File: config.mk
export PLATFORM = ihp-sg13g2
export DESIGN_NAME = spi_xfer_seq_flat
export DESIGN_NICKNAME = d
export VERILOG_FILES = /design/src/rtl/spi_xfer_seq_if.sv /design/src/rtl/spi_xfer_seq.sv /design/src/flat_wrapper.sv
export SDC_FILE = /design/constraint.sdc
export NUM_CORES = 1
export LEC_CHECK = 0
export ABC_CLOCK_PERIOD_IN_PS = 3700
export BUFFER_PORTS_ARGS = -buffer_cell sg13g2_buf_2
export CAP_MARGIN = 20
export CORE_AREA = 35 35 268 271
export CTS_CLUSTER_DIAMETER = 60
export CTS_CLUSTER_SIZE = 8
export DETAILED_ROUTE_END_ITERATION = 8
export DIE_AREA = 0 0 303 306
export PLACE_DENSITY = 0.69
export SLEW_MARGIN = 20
export SYNTH_ARGS = -nofsm -noshare
export SYNTH_HDL_FRONTEND = slang
export SYNTH_SLANG_ARGS = --single-unit
File: constraint.sdc
create_clock -name clk -period 3.7 [get_ports clk]
set_input_delay 0.74 -clock clk [delete_from_list [all_inputs] [get_ports clk]]
set_output_delay 0.74 -clock clk [all_outputs]
set_load 0.01 [all_outputs]
File: src/rtl/spi_xfer_seq_if.sv
// Byte-level handshake between the transfer sequencer and the single-byte SPI interface.
// master = sequencer side, slave = SPI interface side.
interface spi_xfer_seq_if;
   logic [7:0] spi_din;
   logic       spi_cmd;
   logic       spi_wr;
   logic       spi_rd;
   logic [7:0] spi_dout;
   logic       spi_irq;

   modport master (
      output spi_din,
      output spi_cmd,
      output spi_wr,
      output spi_rd,
      input  spi_dout,
      input  spi_irq
   );

   modport slave (
      input  spi_din,
      input  spi_cmd,
      input  spi_wr,
      input  spi_rd,
      output spi_dout,
      output spi_irq
   );
endinterface

File: src/rtl/spi_xfer_seq.sv
// Multi-byte SPI transfer sequencer: sends a config byte, then streams TX buffer bytes
// through the single-byte SPI interface, captures replies into the RX buffer, aborts on timeout.
module spi_xfer_seq #(
   parameter int unsigned AW    = 4,
   parameter int unsigned TMO_W = 12
) (
   input  logic            clk,
   input  logic            rst,
   input  logic            start_i,
   input  logic [AW-1:0]   len_i,
   input  logic [7:0]      cfg_byte_i,
   input  logic            tx_we_i,
   input  logic [AW-1:0]   tx_addr_i,
   input  logic [7:0]      tx_data_i,
   input  logic [AW-1:0]   rx_addr_i,
   output logic [7:0]      rx_data_o,
   output logic            busy_o,
   output logic            done_o,
   output logic            err_o,
   spi_xfer_seq_if.master  spi
);

   localparam int unsigned DEPTH = 1 << AW;
   localparam int unsigned DW    = 8;

   localparam logic [2:0] S_IDLE  = 3'd0;
   localparam logic [2:0] S_CFG   = 3'd1;
   localparam logic [2:0] S_LOAD  = 3'd2;
   localparam logic [2:0] S_WAIT  = 3'd3;
   localparam logic [2:0] S_ACK   = 3'd4;
   localparam logic [2:0] S_ABORT = 3'd5;
   localparam logic [2:0] S_FIN   = 3'd6;

   logic [2:0]       state_q, state_d;
   logic [AW-1:0]    idx_q, idx_d;
   logic [AW-1:0]    last_q, last_d;
   logic [DW-1:0]    cfg_q, cfg_d;
   logic [TMO_W-1:0] wdog_q, wdog_d;
   logic [TMO_W-1:0] wdog_inc;
   logic             err_q, err_d;
   logic             busy_q, busy_d;
   logic             done_q, done_d;
   logic             cmd_q, cmd_d;
   logic             wr_q, wr_d;
   logic             rd_q, rd_d;
   logic [DW-1:0]    din_q, din_d;
   logic [DW-1:0]    rx_data_q;
   logic             rx_we;

   logic [DW-1:0]    tx_buf [DEPTH];
   logic [DW-1:0]    rx_buf [DEPTH];

   assign wdog_inc = wdog_q + TMO_W'(1);

   // Next-state logic; registered outputs are decoded from the next state so they
   // are valid during the cycle the FSM occupies the matching state.
   always_comb begin
      state_d = state_q;
      idx_d   = idx_q;
      last_d  = last_q;
      cfg_d   = cfg_q;
      wdog_d  = wdog_q;
      err_d   = err_q;
      rx_we   = 1'b0;

      case (state_q)
         S_IDLE: begin
            if (start_i) begin
               last_d  = len_i - AW'(1);
               cfg_d   = cfg_byte_i;
               err_d   = 1'b0;
               idx_d   = '0;
               state_d = S_CFG;
            end
         end
         S_CFG: begin
            state_d = S_LOAD;
         end
         S_LOAD: begin
            wdog_d  = '0;
            state_d = S_WAIT;
         end
         S_WAIT: begin
            if (spi.spi_irq) begin
               rx_we   = 1'b1;
               state_d = S_ACK;
            end else begin
               wdog_d = wdog_inc;
               if (wdog_inc == '1) begin
                  err_d   = 1'b1;
                  state_d = S_ABORT;
               end
            end
         end
         S_ACK: begin
            if (idx_q == last_q) begin
               state_d = S_FIN;
            end else begin
               idx_d   = idx_q + AW'(1);
               state_d = S_LOAD;
            end
         end
         S_ABORT: begin
            state_d = S_IDLE;
         end
         S_FIN: begin
            state_d = S_IDLE;
         end
         default: begin
            state_d = S_IDLE;
         end
      endcase

      cmd_d  = (state_d == S_CFG);
      wr_d   = (state_d == S_LOAD);
      rd_d   = (state_d == S_ACK) || (state_d == S_ABORT);
      done_d = (state_d == S_FIN);
      busy_d = (state_d != S_IDLE) && (state_d != S_FIN);

      din_d = din_q;
      if (state_d == S_CFG) begin
         din_d = cfg_d;
      end else if (state_d == S_LOAD) begin
         din_d = tx_buf[idx_d];
      end
   end

   always_ff @(posedge clk) begin
      if (rst) begin
         state_q   <= S_IDLE;
         idx_q     <= '0;
         last_q    <= '0;
         cfg_q     <= '0;
         wdog_q    <= '0;
         err_q     <= 1'b0;
         busy_q    <= 1'b0;
         done_q    <= 1'b0;
         cmd_q     <= 1'b0;
         wr_q      <= 1'b0;
         rd_q      <= 1'b0;
         din_q     <= '0;
         rx_data_q <= '0;
      end else begin
         state_q   <= state_d;
         idx_q     <= idx_d;
         last_q    <= last_d;
         cfg_q     <= cfg_d;
         wdog_q    <= wdog_d;
         err_q     <= err_d;
         busy_q    <= busy_d;
         done_q    <= done_d;
         cmd_q     <= cmd_d;
         wr_q      <= wr_d;
         rd_q      <= rd_d;
         din_q     <= din_d;
         rx_data_q <= rx_buf[rx_addr_i];
      end
   end

   // Buffer storage is deliberately left out of reset; a capture racing rst is dropped.
   always_ff @(posedge clk) begin
      if (tx_we_i) begin
         tx_buf[tx_addr_i] <= tx_data_i;
      end
      if (rx_we && !rst) begin
         rx_buf[idx_q] <= spi.spi_dout;
      end
   end

   assign rx_data_o   = rx_data_q;
   assign busy_o      = busy_q;
   assign done_o      = done_q;
   assign err_o       = err_q;
   assign spi.spi_din = din_q;
   assign spi.spi_cmd = cmd_q;
   assign spi.spi_wr  = wr_q;
   assign spi.spi_rd  = rd_q;

endmodule

File: src/flat_wrapper.sv
// flat-port wrapper written by rule: the top's interface ports become plain ports
module spi_xfer_seq_flat 
#(
   parameter int unsigned AW    = 4,
   parameter int unsigned TMO_W = 12
)
  (clk, rst, start_i, len_i, cfg_byte_i, tx_we_i, tx_addr_i, tx_data_i, rx_addr_i, rx_data_o, busy_o, done_o, err_o, spi_spi_din, spi_spi_cmd, spi_spi_wr, spi_spi_rd, spi_spi_dout, spi_spi_irq);
  spi_xfer_seq_if spi_i ();
  input  logic clk;
  input  logic rst;
  input  logic start_i;
  input  logic [AW-1:0] len_i;
  input  logic [7:0] cfg_byte_i;
  input  logic tx_we_i;
  input  logic [AW-1:0] tx_addr_i;
  input  logic [7:0] tx_data_i;
  input  logic [AW-1:0] rx_addr_i;
  output logic [7:0] rx_data_o;
  output logic busy_o;
  output logic done_o;
  output logic err_o;
  output wire logic [$bits(spi_i.spi_din)-1:0] spi_spi_din;
  output wire logic [$bits(spi_i.spi_cmd)-1:0] spi_spi_cmd;
  output wire logic [$bits(spi_i.spi_wr)-1:0] spi_spi_wr;
  output wire logic [$bits(spi_i.spi_rd)-1:0] spi_spi_rd;
  input wire logic [$bits(spi_i.spi_dout)-1:0] spi_spi_dout;
  input wire logic [$bits(spi_i.spi_irq)-1:0] spi_spi_irq;
  assign spi_spi_din = spi_i.spi_din;
  assign spi_spi_cmd = spi_i.spi_cmd;
  assign spi_spi_wr = spi_i.spi_wr;
  assign spi_spi_rd = spi_i.spi_rd;
  assign spi_i.spi_dout = spi_spi_dout;
  assign spi_i.spi_irq = spi_spi_irq;
  spi_xfer_seq #(.AW(AW), .TMO_W(TMO_W)) u_core (.clk(clk), .rst(rst), .start_i(start_i), .len_i(len_i), .cfg_byte_i(cfg_byte_i), .tx_we_i(tx_we_i), .tx_addr_i(tx_addr_i), .tx_data_i(tx_data_i), .rx_addr_i(rx_addr_i), .rx_data_o(rx_data_o), .busy_o(busy_o), .done_o(done_o), .err_o(err_o), .spi(spi_i));
endmodule
== Yosys cells after proc, flatten, opt, wreduce, memory -nomap -nowiden ==
Memory sizes are Yosys's and may differ from the RTL's. A register that Yosys moved wholly into a read port is not among the register bits.
Index checks and enable logic that the tools add are counted.

* Eq/ne operators: 15
* Add/sub/neg operators: 3
* Reductions and logical operators: 12
* Muxes and demuxes: 24

{| class="wikitable"
|+ Operators by type and width
! operator !! number
|-
| 8-bit two-way mux || 4
|-
| 12-bit case mux with 2 select lines || 1
|-
| 3-bit case mux with 5 select lines || 1
|-
| 12-bit by 1-bit adder with 12-bit output, second input constant || 1
|-
| 12-bit == test, second input constant || 1
|-
| 3-bit == test, second input constant || 4
|-
| 12-bit two-way mux || 1
|-
| 3-bit two-way mux || 4
|-
| 3-bit by 2-bit == test with 1-bit output, second input constant || 3
|-
| 1-bit two-way mux || 9
|-
| 4-bit two-way mux || 2
|-
| 4-bit case mux with 2 select lines || 1
|-
| 3-bit by 1-bit == test with 1-bit output, second input constant || 2
|-
| 2-bit nonzero test || 3
|-
| 4-bit by 1-bit adder with 4-bit output, second input constant || 1
|-
| 4-bit == test || 1
|-
| 2-bit inequality test, second input constant || 2
|-
| 2-bit AND reduction || 2
|-
| 4-bit AND reduction || 1
|-
| 4-bit by 1-bit subtractor with 4-bit output, second input constant || 1
|-
| 3-bit logical NOT || 1
|-
| 3-bit inequality test, second input constant || 1
|-
| 3-bit nonzero test || 1
|-
| 1-bit logical AND || 2
|-
| 4 further kinds || 4
|}

* Register bits: 45
* Bits in writable memories: 256
* Output and inout bits: 22
* Word-level logic and storage cells: 68
* Memories: 2

{| class="wikitable"
|+ Memories
! memory !! depth !! bits a word !! rd ports !! clocked after memory_dff !! write ports !! RTL line !! source
|-
| u_core.rx_buf || 16 || 8 || 1 || 1 || 1 || spi_xfer_seq.sv:51 || <nowiki>logic [DW-1:0] rx_buf [DEPTH];</nowiki>
|-
| u_core.tx_buf || 16 || 8 || 1 || 0 || 1 || spi_xfer_seq.sv:50 || <nowiki>logic [DW-1:0] tx_buf [DEPTH];</nowiki>
|}

== Depth between registers and ports, before layout ==
Gate-level depths: netlist of run 1.

* Depth in word-level cells: 8
* Mapped depth: 13
* Depth with buffers taken out: 8

== Worst setup path before layout of run 1 ==
Ideal clock, no wire load.

* Path type: in2reg
* From: in rx_addr_i[2]
* To: reg u_core.rx_data_q[0] (netlist: u_core.rx_data_o[0]) (read register of u_core.rx_buf)
* Path slack: 1785 ps
* Arrival: 1798 ps
* Stages on the path: 5
* Data required time: 3583 ps
* Cell sequence: buf_1 > buf_1 > mux4_1 > mux4_1 > and2_1

{| class="wikitable"
|+ RTL lines
! element !! RTL line !! source
|-
| start: declaration || flat_wrapper.sv:17 || <nowiki>input logic [AW-1:0] rx_addr_i;</nowiki>
|-
| end: declaration || spi_xfer_seq.sv:47 || <nowiki>logic [DW-1:0] rx_data_q;</nowiki>
|}

== Worst setup path after layout of run 1 ==
* From: reg u_core.idx_q[0]
* To: reg u_core.din_q[3] (netlist: u_core.spi.spi_din[3])

* Longest elaborated chain between the ends: 6

{| class="wikitable"
|+ RTL lines
! element !! RTL line !! source
|-
| start: declaration || spi_xfer_seq.sv:35 || <nowiki>logic [AW-1:0] idx_q, idx_d;</nowiki>
|-
| start signal: assignment || spi_xfer_seq.sv:145 || <nowiki>idx_q <= idx_d;</nowiki>
|-
| 4-bit by 1-bit adder with 4-bit output / 4-bit == test (equally long branches) || spi_xfer_seq.sv:99, spi_xfer_seq.sv:96 ||
|-
| 4-bit two-way mux || spi_xfer_seq.sv:96 || <nowiki>if (idx_q == last_q) begin</nowiki>
|-
| 4-bit case mux with 2 select lines || spi_xfer_seq.sv:66 || <nowiki>case (state_q)</nowiki>
|-
| memory 16 x 8 bit || - ||
|-
| 8-bit two-way mux || spi_xfer_seq.sv:123 || <nowiki>end else if (state_d == S_LOAD) begin</nowiki>
|-
| 8-bit two-way mux || spi_xfer_seq.sv:121 || <nowiki>if (state_d == S_CFG) begin</nowiki>
|-
| end signal: assignment || spi_xfer_seq.sv:155 || <nowiki>din_q <= din_d;</nowiki>
|-
| end: declaration || spi_xfer_seq.sv:46 || <nowiki>logic [DW-1:0] din_q, din_d;</nowiki>
|}

Several ways; a longest one is shown, not always the timed one. The select of a mux whose other input is x is not followed.
A chain may end at the register's enable or synchronous reset.

==> run metrics, run 1 <==
status=completed; Crit path max-delay family=simple AND/OR/NAND/NOR gates; grt total ovfl=0; pin count of the biggest net entering global routing=9; Rel. slew slack=60.7%; Num CTS Buffers=49; CP bufs+invs=2; Synth top cells by count=dfrbpq_1 (301), mux2_1 (252), nand2_1 (94); # resized after CTS=0; Req. time, crit path=3.88 ns; final setup violation count=0; Power Density=272 nW/um^2; worst hold slack=0.310 ns; synth unique cells=38; Root Driver=buf_8; WS Path Type=register to register; synth-to-layout area growth=16.0%; Synth area leaders=dfrbpq_1 (55%), mux2_1 (17%), mux4_1 (6.9%); worst hold path class=register to register; Crit Path Max Fanout=8; Seq/Total Area, Yosys=54.9%; first-pass GRT wire length=74.1 mm; Critical Path End Type=register; Hold-fix buffers, CTS=0; area leader, netlist=dfrbpq_1; Warnings, synthesis=1; 1st-iter DRT viols=384; Core ar.=53700 sq um; post-synthesis area per instance=22.0 sq um; period utilization=64.5%; Syn Inst Count=1219; worst-path cell chain=xnor2_1 -> nand4_1 -> a21oi_1 -> or3_1 -> buf_1 -> buf_1 -> mux4_1 -> nor2_1 -> or4_1 -> a21oi_1; die height=306 microns; worst skew pair latency=0.31 ns; Crit path depth=10; Seq cells post-synth=301; CP max stage delay=0.30 ns; CTS max path bufs=3; ratio of cells with drive above 1 in the final layout=7.79%; RSZ-0062 raised after global routing=false; routed len/inst=30.6 microns; routed via count=9644; row cnt=61; nets=1637; crit path time final=2.39 ns; Pre-Repair DR Iteration Count=5; Routability Congestion=0.489; Starting Density=50.0%; hold path depth=2; DRC errors left=0; die width=303 microns; Hold Fails Final Rpt=0; Main synth FF type=dfrbpq_1; CTS tree=built; clk slew on worst S/H paths=0.03 ns; Fillers=2713; vias in the first global route=10200; synthesized area=26900 sq um; Tot GR Track Use=6.76%; FMAX=0.419 GHz; crit start category=register; tap cells=0; leak pwr=1590 nW; vias per cell=6.01; R2R depth=10; Peak VDD IR=3.94 mV; clk sinks=301; Tot Pwr=8.46 mW; PortBufs=62; Worst EP arrival=2.56 ns; max-fanout violation count=0; slew of the pin with the lowest slew margin=0.986 ns; H-Tree Level Count=3; die area=92700 sq um; IO Pins=63; DRT antenna net count=0; fin. max-slew vios=0; initial antenna violation count=0; number of diodes=0; Slowest-stage cell, CP=mux4_1; cell with the most instances after synthesis=dfrbpq_1; post-detail-place hpwl=37.2 mm; max cap viols=0; TNS Setup=0 ns; Final Skew=0.0118 ns; Total Routed Length=49.1 mm; Synth top area share=54.9%; Post-CTS Setup Repair Bufs=0
==> registers in the layout, summed over array words and instances (netlist names) <==
signal / flops
u_core.busy_o: 1
u_core.done_o: 1
u_core.err_o: 1
u_core.idx_q: 4
u_core.last_q: 4
u_core.rx_buf: 128
u_core.rx_data_o: 8
u_core.spi.spi_cmd: 1
u_core.spi.spi_din: 8
u_core.spi.spi_rd: 1
u_core.spi.spi_wr: 1
u_core.state_q: 3
u_core.tx_buf: 128
u_core.wdog_q: 12
==> through the flow <==
stage                     instance area [sq um]  cells  setup WS [ns]  utilization (%)
after floorplan                           29000   1519           1.78                -
after detailed placement                  29000   1545           1.13             54.0
after global placement                    29000   1545           1.19             54.0
after global routing                      31200   1604           1.06             58.0
final                                     31200   1604           1.31             58.0
after CTS                                 31200   1604           1.33             58.0
==> worst paths after layout <==
path / from / slack (ns) / endpoint
max: u_core.idx_q[0] / 1.31 / u_core.spi.spi_din[3]
min: u_core.tx_buf[7][2] / 0.31 / u_core.tx_buf[7][2]
max reg2reg: u_core.idx_q[0] / 1.31 / u_core.spi.spi_din[3]
min reg2reg: u_core.tx_buf[7][2] / 0.31 / u_core.tx_buf[7][2]
==> layout by cell type, fill, tap and decap left out, drive strengths merged, types with 6 or more instances in the layout <==
master,count
xnor2,6
mux2,252
o21ai,56
buf,204
and3,6
nand3,35
inv,38
a21oi,34
nor3,24
mux4,49
nand2,95
xor2,7
nor2,79
nand2b,8
and2,14
a21o,8
dfrbpq,301
nor2b,7
a221oi,12
nand4,20
nand3b,7
tiehi,301
a22oi,22
==> power breakdown <==
group	switching (mW)	total, mW	internal [mW]
Sequential	0.144	5.02	4.88
Clock	0.967	2.80	1.83
Combinational	0.307	0.644	0.337
==> area by class of cell <==
type                       instances  area (sq um)  share of cell area [%]
clock buffer                      52          2120                    6.80
clock inverter                     7          39.9                   0.128
inverter                          31           174                   0.559
multi-input combinational        760         10700                    34.3
sequential                       301         14700                    47.3
tie                              301          2180                    7.01
timing repair buffer             152          1220                    3.90
==> logic make-up (layout without fill, tap and decap cells) <==
family,Yosys count,count (layout),synth area share [%]
other,1,301,0.0270
buffers and inverters,157,242,5.34
and+or+nand+nor,314,314,10.1
xor gates and xnor gates,13,13,0.702
AOI/OAI and AO/OA,132,132,4.97
muxes,301,301,24.0
DFF,301,301,54.9
==> worst reg2reg max path: stages (launching register included) <==
cell and delay, ns:
dfrbpq_1 0.27, xnor2_1 0.19, nand4_1 0.29, a21oi_1 0.21, or3_1 0.24, buf_1 0.23, buf_1 0.29, mux4_1 0.30
nor2_1 0.10, or4_1 0.11, a21oi_1 0.03
==> routing by layer <==
| metal | wire length [microns] | part of all wire [%] | up-vias | global-route usage (%) |
|---|---|---|---|---|
| Metal1 | - | - | 5062 | - |
| Metal4 | 782 | 1.6 | 2 | 0 |
| Metal5 | 1 | 0.0020 | - | 0 |
| Metal3 | 23100 | 47 | 152 | 11.7 |
| Metal2 | 25200 | 51 | 4428 | 15.7 |
Note: power is estimated with default switching activity, not from simulation.
==> run 2, diff against run 1 <==
--- a/config.mk
+++ b/config.mk
@@ -5,7 +5,7 @@
 export SDC_FILE = /design/constraint.sdc
 export NUM_CORES = 1
 export LEC_CHECK = 0
-export ABC_CLOCK_PERIOD_IN_PS = 3700
+export ABC_CLOCK_PERIOD_IN_PS = 2300
 export BUFFER_PORTS_ARGS = -buffer_cell sg13g2_buf_2
 export CAP_MARGIN = 20
 export CORE_AREA = 35 35 268 271
==> constraint.sdc (replaced) <==
create_clock -name clk -period 2.3 [get_ports clk]
set_input_delay 0.46 -clock clk [delete_from_list [all_inputs] [get_ports clk]]
set_output_delay 0.46 -clock clk [all_outputs]
set_load 0.01 [all_outputs]
==> run metrics, run 2 (synthesis results as in run 1) <==
Crit Path Max Fanout=8; fin. max-slew vios=0; CP max stage delay=0.30 ns; Hold-fix buffers, CTS=0; Req. time, crit path=2.49 ns; PortBufs=62; Routability Congestion=0.499; biggest registers after layout=u_core.rx_buf: 128 flops, u_core.tx_buf: 128 flops, u_core.wdog_q: 12 flops; crit start category=register; WS Path Type=register to register; synth-to-layout area growth=19.1%; Critical Path End Type=register; worst hold path class=register to register; H-Tree Level Count=3; critical path endpoint=u_core.spi.spi_din[5]; slew of the pin with the lowest slew margin=0.560 ns; vias per cell=5.97; Power Density=452 nW/um^2; die area=92700 sq um; DP Area=29300 sq um; RSZ-0062 raised after global routing=false; Crit path max-delay family=simple AND/OR/NAND/NOR gates; worst r2r dst=u_core.spi.spi_din[5]; grt total ovfl=0; row cnt=61; max cap viols=0; pin count of the biggest net entering global routing=9; Total Routed Length=50.1 mm; Post-CTS Setup Repair Bufs=0; routed len/inst=30.3 microns; TNS Setup=0 ns; final setup violation count=0; Final Skew=0.00764 ns; CP bufs+invs=2; Rel. slew slack=77.7%; Non-Filler Cell Area, Final=32000 sq um; CTS max path bufs=3; Worst R2R Setup Slack=0.20 ns; die width=303 microns; die height=306 microns; DRT antenna net count=0; Tot Pwr=14.5 mW; post-detail-place hpwl=38.0 mm; leak pwr=1570 nW; status=completed; Tot GR Track Use=6.92%; Worst EP arrival=2.29 ns; ratio of cells with drive above 1 in the final layout=9.09%; Core ar.=53700 sq um; Slowest-stage cell, CP=nand4_1; vias in the first global route=10400; worst setup path start=u_core.idx_q[0]; R2R depth=10; max-fanout violation count=0; clk sinks=301; wire length on Metal4=1.18 mm; CTS tree=built; crit path time final=2.10 ns; Peak VDD IR=8.07 mV; number of diodes=0; Num CTS Buffers=52; worst skew pair latency=0.32 ns; Metal3 Wirelength=23.4 mm; period utilization=91.3%; clk slew on worst S/H paths=0.03 ns; Root Driver=buf_8; Metal2 Wirelength=25.5 mm; Starting Density=50.0%; routed via count=9852; FMAX=0.476 GHz; tap cells=0; DRC errors left=0; nets=1672; R2R Path Start=u_core.idx_q[0]; Pre-Repair DR Iteration Count=4; first-pass GRT wire length=76.2 mm; most frequent cells in the layout=dfrbpq_1 (301), tiehi (301), mux2_1 (252); initial antenna violation count=0; IO Pins=63; worst-path cell chain=xnor2_1 -> nand4_1 -> and4_2 -> or3_1 -> buf_1 -> buf_1 -> nor2_2 -> nor2b_1 -> or4_1 -> nand4_1; 1st-iter DRT viols=402; Hold Fails Final Rpt=0; Crit path depth=10
-- run 2: repair_timing --
item,CTS,global route
resized for setup,0,1
endpoints found under the hold margin,0,0
endpoints found under the setup margin,0,2
-- run 2: power breakdown --
part,total [mW],internal (mW),switching (mW)
combinational,1.05,0.546,0.503
sequential,8.08,7.85,0.226
clock,5.35,3.66,1.69
-- run 2: metal layers --
layer / up-vias / GRT usage (%) / share of wire (%)
Metal1: 5157 / - / -
Metal2: 4513 / 16.0 / 51
Metal3: 180 / 11.9 / 47
Metal4: 2 / 0.136 / 2.4
Metal5: - / 0 / 0.040
-- run 2: through the flow --
| stage | hold slack, ns | instances | utilization (%) | worst slack, ns |
|---|---|---|---|---|
| final | 0.306 | 1651 | 59.6 | 0.200 |
| after global routing | 0.313 | 1651 | 59.6 | 0.0277 |
| after CTS | 0.308 | 1651 | 59.6 | 0.130 |
| after detailed placement | 0.298 | 1577 | 54.6 | 0.165 |
| after global placement | 0.298 | 1577 | 54.6 | 0.271 |
| after floorplan | 0.279 | 1519 | - | 0.665 |
-- run 2: worst reg2reg max path: cells and delay by family (launching register included) --
kind	cells	stage delay, ns
and+or+nand+nor	7	1.22
buffers and inverters	2	0.34
DFF	1	0.26
xor gates and xnor gates	1	0.16
-- run 2: cell type report --
type                            count  area, sq um
Fill cell                        2623        21700
Sequential cell                   301        14700
Multi-Input combinational cell    760        10700
Clock buffer                       64         2640
Tie cell                          301         2180
Timing Repair Buffer              184         1510
Inverter                           31          174
Clock inverter                     10         58.1
-- run 2: worst min-delay path by stage --
stage | startpoint | to | slack, ns | depth (start not counted)
after floorplan | u_core.tx_buf[11][2] | u_core.tx_buf[11][2] | 0.28 | 2
after global placement | u_core.tx_buf[15][2] | u_core.tx_buf[15][2] | 0.30 | 2
after detailed placement | u_core.tx_buf[3][6] | u_core.tx_buf[3][6] | 0.30 | 2
after CTS | u_core.tx_buf[3][6] | u_core.tx_buf[3][6] | 0.31 | 2
after global routing | tx_data_i[2] | u_core.tx_buf[10][2] | 0.31 | 3
final | u_core.tx_buf[3][2] | u_core.tx_buf[3][2] | 0.31 | 2
==> run 3, diff against run 2 <==
--- a/config.mk
+++ b/config.mk
@@ -9,8 +9,8 @@
 export BUFFER_PORTS_ARGS = -buffer_cell sg13g2_buf_2
 export CAP_MARGIN = 20
 export CORE_AREA = 35 35 268 271
+export CTS_BUF_LIST = sg13g2_buf_16
 export CTS_CLUSTER_DIAMETER = 60
-export CTS_CLUSTER_SIZE = 8
 export DETAILED_ROUTE_END_ITERATION = 8
 export DIE_AREA = 0 0 303 306
 export PLACE_DENSITY = 0.69
==> run metrics, run 3 (synthesis results as in run 1) <==
ratio of cells with drive above 1 in the final layout=9.09%; register area=14700 sq um; final setup violation count=0; CP max stage delay=0.32 ns; Metal3 Wirelength=23.5 mm; Hold Crit Start=u_core.tx_buf[3][2]; routed via count=9858; Fillers=2610; hold path depth=2; total internal power=12.3 mW; Crit path max-delay family=simple AND/OR/NAND/NOR gates; Crit Path Max Fanout=8; clk sinks=301; Tot Pwr=14.8 mW; worst skew pair latency=0.27 ns; Num CTS Buffers=52; fin. max-slew vios=0; synth-to-layout area growth=19.7%; Gate power share=7.1%; CTS max path bufs=3; Hold Fails Final Rpt=0; Pre-Repair DR Iteration Count=5; WS Path Type=register to register; Rel. slew slack=77.7%; CTS tree=built; post-detail-place hpwl=38.0 mm; H-Tree Level Count=3; final core utilization=59.9%; PortBufs=62; Tot GR Track Use=6.97%; Core ar.=53700 sq um; first-pass GRT wire length=76.6 mm; wire length on Metal4=1.24 mm; Peak VDD IR=7.02 mV; vias in the first global route=10500; Root Driver=buf_16; Routability Congestion=0.499; DRC errors left=0; Worst EP arrival=2.25 ns; 1st-iter DRT viols=374; crit start category=register; Crit path depth=9; biggest registers after layout=u_core.rx_buf: 128 flops, u_core.tx_buf: 128 flops, u_core.wdog_q: 12 flops; period utilization=91.9%; die height=306 microns; Slowest-stage cell, CP=mux4_1; slew of the pin with the lowest slew margin=0.560 ns; FMAX=0.473 GHz; worst hold slack=0.307 ns; Reg power frac=54.8%; die area=92700 sq um; leak pwr=1570 nW; grt total ovfl=0; row cnt=61; Hold EP=u_core.tx_buf[3][2]; initial antenna violation count=0; switch share=16.8%; nets=1672; R2R Path Start=u_core.idx_q[0]; Req. time, crit path=2.44 ns; placed cell count=1577; vias per cell=5.97; CP bufs+invs=1; clk slew on worst S/H paths=0.02 ns; max-fanout violation count=0; NetSw=2.47 mW; Metal2 Wirelength=25.6 mm; worst r2r dst=u_core.spi.spi_din[5]; R2R depth=9; most frequent cells in the layout=dfrbpq_1 (301), tiehi (301), mux2_1 (252); tap cells=0; worst-path cell chain=xnor2_1 -> nand4_1 -> and4_2 -> nor3_1 -> buf_1 -> mux4_1 -> nor2_1 -> or4_1 -> nand4_1; Power Density=459 nW/um^2; fin cells=1651; TNS Setup=0 ns; max cap viols=0; clock network power share=38.1%; Multi-input gate area=10700 sq um; crit path time final=2.11 ns; Final Skew=0.00879 ns; DRT antenna net count=0; Worst R2R Setup Slack=0.19 ns; die width=303 microns; status=completed; most frequent CP cell=nand4_1; Starting Density=50.0%; worst hold path class=register to register; Total Routed Length=50.4 mm; IO Pins=63; Post-CTS Setup Repair Bufs=0; RSZ-0062 raised after global routing=false; Critical Path End Type=register; routed len/inst=30.5 microns; pin count of the biggest net entering global routing=9; number of diodes=0
-- run 3: cell count changes in the layout (fill, tap and decap cells not counted), sizes merged --
cell  delta
buf      -3
inv      +3
-- run 3: power by group through the flow --
| stage | Clock (mW) | Sequential [mW] | Combinational (mW) |
|---|---|---|---|
| 2_1_floorplan | 0 | 8.04 | 0.823 |
| 3_3_place_gp | 0 | 8.13 | 1.01 |
| 3_5_place_dp | 0 | 8.13 | 1.03 |
| 4_1_cts | 5.65 | 8.08 | 1.04 |
| 5_1_grt | 5.84 | 8.12 | 1.15 |
| 6_report | 5.62 | 8.08 | 1.05 |
-- run 3: stage by stage --
stage / cell area, sq um / worst slack [ns]
2_1_floorplan: 29000 / 0.665
3_3_place_gp: 29300 / 0.271
3_5_place_dp: 29300 / 0.165
4_1_cts: 32200 / 0.124
5_1_grt: 32200 / 0.0350
6_report: 32200 / 0.187
-- run 3: area by class of cell --
type / count / area share [%]
repair buffers: 184 / 4.70
tie cells: 301 / 6.79
clock inverters: 13 / 0.282
multi-input cells: 760 / 33.2
flip-flops and latches: 301 / 45.9
clock buffers: 61 / 8.61
inverters: 31 / 0.542
-- run 3: worst max-delay path by stage --
stage | from | endpoint | slack [ns]
global route | u_core.idx_q[0] | u_core.spi.spi_din[6] | 0.03
finish | u_core.idx_q[0] | u_core.spi.spi_din[5] | 0.19
floorplan | rx_addr_i[2] | u_core.rx_data_o[0] | 0.66
detailed placement | u_core.idx_q[0] | u_core.spi.spi_din[6] | 0.16
CTS | u_core.idx_q[0] | u_core.spi.spi_din[6] | 0.12
global placement | u_core.idx_q[0] | u_core.spi.spi_din[6] | 0.27
-- run 3: metal layers --
layer   part of all wire (%)  GRT usage (%)
Metal4                   2.5          0.172
Metal2                    51           16.1
Metal5                 0.075              0
Metal3                    47           12.0
-- run 3: worst reg2reg max path: cells and delay by family (launching register included) --
kind / cells / stage delay (ns)
AND/OR/NAND/NOR: 6 / 0.97
XOR/XNOR: 1 / 0.16
flip-flops: 1 / 0.26
buffers and inverters: 1 / 0.28
multiplexers: 1 / 0.32
-- run 3: timing repair --
item	4_1_cts	5_1_grt
resized for setup	0	1
hold buffers	0	0
setup endpoints to repair	0	3
